[src/rtl/alu_rs.sv]
// ALU reservation station: holds issued ALU ops until both operands arrive on
// the CDB, then hands the lowest-index ready entry to a registered dispatch slot.
module alu_rs #(
  parameter int TAG_W = 4,
  parameter int DEPTH = 4,
  parameter int OP_W  = 4
) (
  input  logic             clk,
  input  logic             rst,
  input  logic             rdy,
  input  logic             flush,
  input  logic             issue_valid,
  output logic             issue_ready,
  input  logic [31:0]      issue_pc,
  input  logic [OP_W-1:0]  issue_op,
  input  logic [TAG_W-1:0] issue_tagx,
  input  logic [TAG_W-1:0] issue_tagy,
  input  logic [31:0]      issue_datax,
  input  logic [31:0]      issue_datay,
  input  logic [4:0]       issue_target,
  input  logic [TAG_W-1:0] issue_dest_tag,
  input  logic             cdb_en,
  input  logic [TAG_W-1:0] cdb_tag,
  input  logic [31:0]      cdb_data,
  output logic             disp_valid,
  input  logic             disp_ready,
  output logic [31:0]      disp_pc,
  output logic [OP_W-1:0]  disp_op,
  output logic [31:0]      disp_datax,
  output logic [31:0]      disp_datay,
  output logic [4:0]       disp_target,
  output logic [TAG_W-1:0] disp_dest_tag,
  output logic [2:0]       count
);

  localparam int IW = (DEPTH > 1) ? $clog2(DEPTH) : 1;

  logic [DEPTH-1:0] ent_v;
  logic [31:0]      ent_pc     [DEPTH];
  logic [OP_W-1:0]  ent_op     [DEPTH];
  logic [TAG_W-1:0] ent_tagx   [DEPTH];
  logic [TAG_W-1:0] ent_tagy   [DEPTH];
  logic [31:0]      ent_datax  [DEPTH];
  logic [31:0]      ent_datay  [DEPTH];
  logic [4:0]       ent_target [DEPTH];
  logic [TAG_W-1:0] ent_dtag   [DEPTH];

  logic [2:0]       cnt;
  logic             free_any, ready_any;
  logic [IW-1:0]    free_idx, ready_idx;
  logic             accept, cdb_hit, disp_load, take;
  logic [TAG_W-1:0] in_tagx, in_tagy;
  logic [31:0]      in_datax, in_datay;

  // Descending scan so the last hit is the lowest index.
  always_comb begin
    cnt       = '0;
    free_any  = 1'b0;
    free_idx  = '0;
    ready_any = 1'b0;
    ready_idx = '0;
    for (int i = DEPTH - 1; i >= 0; i--) begin
      if (!ent_v[i]) begin
        free_any = 1'b1;
        free_idx = IW'(i);
      end
      if (ent_v[i] && ent_tagx[i] == '0 && ent_tagy[i] == '0) begin
        ready_any = 1'b1;
        ready_idx = IW'(i);
      end
    end
    for (int i = 0; i < DEPTH; i++) cnt = cnt + 3'(ent_v[i]);
  end

  assign count       = cnt;
  assign issue_ready = rdy && (cnt < 3'(DEPTH));
  assign accept      = issue_valid && issue_ready && free_any && !flush;
  assign cdb_hit     = cdb_en && (cdb_tag != '0) && rdy && !flush;
  assign disp_load   = (!disp_valid || disp_ready) && rdy && !flush;
  assign take        = disp_load && ready_any;

  always_comb begin
    in_tagx  = issue_tagx;
    in_datax = issue_datax;
    in_tagy  = issue_tagy;
    in_datay = issue_datay;
    if (cdb_hit && cdb_tag == issue_tagx) begin
      in_tagx  = '0;
      in_datax = cdb_data;
    end
    if (cdb_hit && cdb_tag == issue_tagy) begin
      in_tagy  = '0;
      in_datay = cdb_data;
    end
  end

  always_ff @(posedge clk or posedge rst) begin
    if (rst) begin
      ent_v <= '0;
      for (int i = 0; i < DEPTH; i++) begin
        ent_pc[i]     <= '0;
        ent_op[i]     <= '0;
        ent_tagx[i]   <= '0;
        ent_tagy[i]   <= '0;
        ent_datax[i]  <= '0;
        ent_datay[i]  <= '0;
        ent_target[i] <= '0;
        ent_dtag[i]   <= '0;
      end
    end else if (rdy) begin
      if (flush) begin
        ent_v <= '0;
      end else begin
        for (int i = 0; i < DEPTH; i++) begin
          if (cdb_hit && ent_v[i] && ent_tagx[i] == cdb_tag) begin
            ent_tagx[i]  <= '0;
            ent_datax[i] <= cdb_data;
          end
          if (cdb_hit && ent_v[i] && ent_tagy[i] == cdb_tag) begin
            ent_tagy[i]  <= '0;
            ent_datay[i] <= cdb_data;
          end
          if (take && ready_idx == IW'(i)) ent_v[i] <= 1'b0;
          // Free index comes from registered valids, so a slot vacated by
          // this edge's dispatch is never the one written here.
          if (accept && free_idx == IW'(i)) begin
            ent_v[i]      <= 1'b1;
            ent_pc[i]     <= issue_pc;
            ent_op[i]     <= issue_op;
            ent_tagx[i]   <= in_tagx;
            ent_tagy[i]   <= in_tagy;
            ent_datax[i]  <= in_datax;
            ent_datay[i]  <= in_datay;
            ent_target[i] <= issue_target;
            ent_dtag[i]   <= issue_dest_tag;
          end
        end
      end
    end
  end

  always_ff @(posedge clk or posedge rst) begin
    if (rst) begin
      disp_valid    <= 1'b0;
      disp_pc       <= '0;
      disp_op       <= '0;
      disp_datax    <= '0;
      disp_datay    <= '0;
      disp_target   <= '0;
      disp_dest_tag <= '0;
    end else if (rdy) begin
      if (flush) begin
        disp_valid <= 1'b0;
      end else if (disp_load) begin
        disp_valid <= ready_any;
        if (ready_any) begin
          disp_pc       <= ent_pc[ready_idx];
          disp_op       <= ent_op[ready_idx];
          disp_datax    <= ent_datax[ready_idx];
          disp_datay    <= ent_datay[ready_idx];
          disp_target   <= ent_target[ready_idx];
          disp_dest_tag <= ent_dtag[ready_idx];
        end
      end
    end
  end

endmodule
[config.mk]
export PLATFORM = asap7
export DESIGN_NAME = alu_rs
export DESIGN_NICKNAME = d
export VERILOG_FILES = /design/src/rtl/alu_rs.sv
export SDC_FILE = /design/constraint.sdc
export NUM_CORES = 2
export LEC_CHECK = 0
export ABC_AREA = 1
export BUFFER_PORTS_ARGS = -buffer_cell BUFx2_ASAP7_75t_R
export CAP_MARGIN = 5
export CORE_UTILIZATION = 35
export CORNER = BC
export DETAILED_ROUTE_END_ITERATION = 7
export HOLD_SLACK_MARGIN = 10.0
export SLEW_MARGIN = 10
export SYNTH_ARGS = -nofsm -noshare
export SYNTH_HDL_FRONTEND = slang
export SYNTH_SLANG_ARGS = --single-unit
export TNS_END_PERCENT = 100
[constraint.sdc]
# times in ps, capacitances in fF
create_clock -name clk -period 1580 [get_ports clk]
set_clock_uncertainty 10 [all_clocks]
set_input_delay 158 -clock clk [delete_from_list [all_inputs] [get_ports clk]]
set_output_delay 158 -clock clk [all_outputs]
set_load 3 [all_outputs]
==> metrics.txt <==
combinational share of power 34.6%; die height 41.45 um; most common cell in the synthesized netlist NOR2x1_ASAP7_75t_R; number of port buffers 273; register-to-register setup slack 1042 ps; PwrDens 3469 nW/um^2; Mapped Area 544.8 um^2; count of hold buffers inserted by post-cts repair 0; DR pass1 iterations 4; post-synthesis cell count 3963; slowest cell on the critical path INVx4_ASAP7_75t_R; Tightest Hold Check Type reg -> reg; max-cap violations 0; average vias per placed instance 7.642; Inserted Clock Buffers 35; proportion of layout cells with a drive suffix above 1 13.56%; placer's final routability congestion estimate 0.5733; quantity of gates resized following cts 0; unrepaired setup endpoints after global routing false; share of synthesized flip-flops with an asynchronous set or reset 100.0%; clock tree root buffer cell BUFx8_ASAP7_75t_R; type of origin of the critical path input pin; critical path class in -> reg; cell family with most CP delay buffers and inverters; cell with the most instances on the worst path NOR2x1_ASAP7_75t_R; net total in the final layout 4772; maximum number of pins on one net before global-route repair 110; Area contributors post-synth DFFASRHQNx1_ASAP7_75t_R (40%), OAI21x1_ASAP7_75t_R (15%), NOR2x1_ASAP7_75t_R (11%); number of nets still failing antenna checks after routing 0; Yosys warning count 1; max-slew violation count 0; Worst VDD drop 0.0009481 V; Worst Tran Pin Value 288.5 ps; power share of the sequential group 42.8%; number of inserted filler cells in the final layout 7511; most frequent cells after synthesis NOR2x1_ASAP7_75t_R (686), OAI21x1_ASAP7_75t_R (685), DFFASRHQNx1_ASAP7_75t_R (582), NAND2x1_ASAP7_75t_R (406), AOI21x1_ASAP7_75t_R (310); Max Root-Sink Buffers 3; Seq cells post-synth 582; Final Hold Viols 0; top flip-flop cell by instance count after synthesis DFFASRHQNx1_ASAP7_75t_R; initial cell density of the core 35.30%; Buf+Inv Stages, Crit Path 4; clock transition at the registers of the reported paths 13 ps; GRT Overall Usage 10.39%; Slowest Stage Delay on Critical Path 98 ps; Worst Setup End Kind flop; via count of the first global-routing pass 34329; # clock sinks 582; number of levels the H-tree was split into 2; min Tclk post-route 569.7 ps; routed length per placed instance 3.013 um; Routed Wire Length 15.07 mm; switch share 36.30%; top achievable clock speed 1.755 GHz; arrival time reported for the critical path endpoint 616 ps; final total power 2079 uW; part of the cycle the worst path needs 36.06%; DR iter-0 viols 615; result of the run finished, final reports clean; postcts setup bufs 0; worst flop-to-flop path endpoint ent_pc[45]; worst reg2reg path startpoint ent_v[2]; mean instance size in the synthesized netlist 0.1375 um^2; accumulated negative setup slack 0 ps; part of the Yosys area used for sequential elements 40.50%; area growth from synthesis to layout 10.00%; number of distinct library cells after synthesis 30; post-DP HPWL 9.190 mm; wire length of the first global-routing pass 21.78 mm; DR vias 38218; depth of the most critical reg-to-reg path 7; DIE AREA 1718 um^2; tightest hold margin 31.44 ps; hold path startpoint ent_tagy[9]; endpoint of the worst hold-timing path ent_tagy[9]; Hold Path Stages 1; Cell Rows 145; standard cell core area 1543 um^2; area leader, netlist DFFASRHQNx1_ASAP7_75t_R; largest driver fanout on the critical path 57; remaining design rule violation count 0; # setup viols final 0; data required time of the critical path 1626 ps; overflow left after global routing 0; Power Internal 1324 uW; worst-case headroom to the max-slew limit 9.859%; CTS tree built; worst-skew pair later-pin latency 78 ps; antenna diode count 0; Horiz. Die Dim 41.45 um; Leakage Power 0.3023 uW; fraction of post-synthesis cell area in the top cell type by area 40.50%; worst-path cell chain BUFx2 > INVx2 > NOR2x1 > AND3x1 > AND2x2 > NAND2x2 > INVx4 > BUFx3 > NOR2x1 > AO21x1; part of the total power dissipated in the clock network 22.6%; Switching Power 754.6 uW; IO Pins 274; post-route core utilization 38.83%
how the worst max path moves through the flow:
stage / from / end / cells past startpoint
floorplan: rst / disp_datax[0] / 1
global placement: rdy / ent_pc[57] / 9
detailed placement: rdy / ent_pc[57] / 9
CTS: rdy / ent_pc[2] / 10
global route: rdy / ent_pc[1] / 10
finish: rdy / ent_pc[2] / 10
layout by cell type, fill, tap and decap left out, types with 37 or more instances in the layout:
cell / count
NAND2x1_ASAP7_75t_R: 399
NOR2x1_ASAP7_75t_R: 685
XNOR2x2_ASAP7_75t_R: 37
TIEHIx1_ASAP7_75t_R: 582
AOI21x1_ASAP7_75t_R: 310
AND2x2_ASAP7_75t_R: 167
OAI21x1_ASAP7_75t_R: 685
AO21x1_ASAP7_75t_R: 308
NOR3x1_ASAP7_75t_R: 128
INVx1_ASAP7_75t_R: 294
DFFASRHQNx1_ASAP7_75t_R: 582
BUFx2_ASAP7_75t_R: 277
worst reg2reg max path, delay by kind of cell, from the launching register on:
kind / cells / stage delay, ps
and+or+nand+nor: 3 / 167
buffers and inverters: 3 / 267
AOI/OAI and AO/OA: 1 / 15
DFF: 1 / 62
logic make-up (layout without fill, tap and decap cells):
| kind of cell | after synthesis | count (layout) | share of synthesized area (%) |
|---|---|---|---|
| flops | 582 | 582 | 40.50 |
| compound gates | 1325 | 1325 | 26.79 |
| xor+xnor | 42 | 42 | 1.236 |
| fa+ha+maj | 1 | 1 | 0.03747 |
| other cells | 1 | 582 | 0.008029 |
| simple gates | 1418 | 1418 | 24.63 |
| buf+inv | 594 | 688 | 6.800 |
metrics by stage:
stage / std cells / setup slack (ps) / area [um^2]
after floorplan: 4544 / 290.0 / 570.2
after global placement: 4933 / 967.8 / 582.8
after detailed placement: 4933 / 964.7 / 582.8
after CTS: 4997 / 1049 / 598.0
after global routing: 5001 / 1013 / 599.3
final: 5001 / 1010 / 599.3
power by group through the flow:
stage / combinational [uW] / clock (uW) / sequential (uW)
after floorplan: 585 / 0 / 915
after global placement: 716 / 0 / 901
after detailed placement: 720 / 0 / 902
after CTS: 722 / 474 / 890
after global routing: 759 / 490 / 900
final: 720 / 470 / 889
layer usage:
layer / vias up / GRT usage (%) / share of wire (%) / wire length [um]
M1: 13533 / - / - / -
M2: 22233 / 25.69 / 39 / 5948
M3: 2192 / 21.02 / 48 / 7287
M4: 256 / 2.364 / 9.8 / 1470
M5: 2 / 1.647 / 2.4 / 356
M6: 2 / 0 / 0 / 0
M7: - / 0 / 0.013 / 2
state kept, by name (all words and copies together), names as in the netlist, 16 cells and up:
register,flops
ent_datax,128
disp_datax,32
ent_dtag,16
ent_datay,128
ent_pc,128
ent_tagy,16
disp_datay,32
ent_op,16
ent_target,20
disp_pc,32
ent_tagx,16
area by class of cell:
cell class                 count  area [um^2]  area share (%)
multi-input combinational   2786        287.9           48.04
sequential                   582        220.6           36.81
timing repair buffer         321        25.97           4.333
tie                          582        25.46           4.248
clock buffer                  55        14.14           2.360
inverter                     303        13.50           2.253
tap                          363        10.59           1.766
clock inverter                 9        1.108          0.1849
Note: power is estimated with default switching activity, not from simulation.
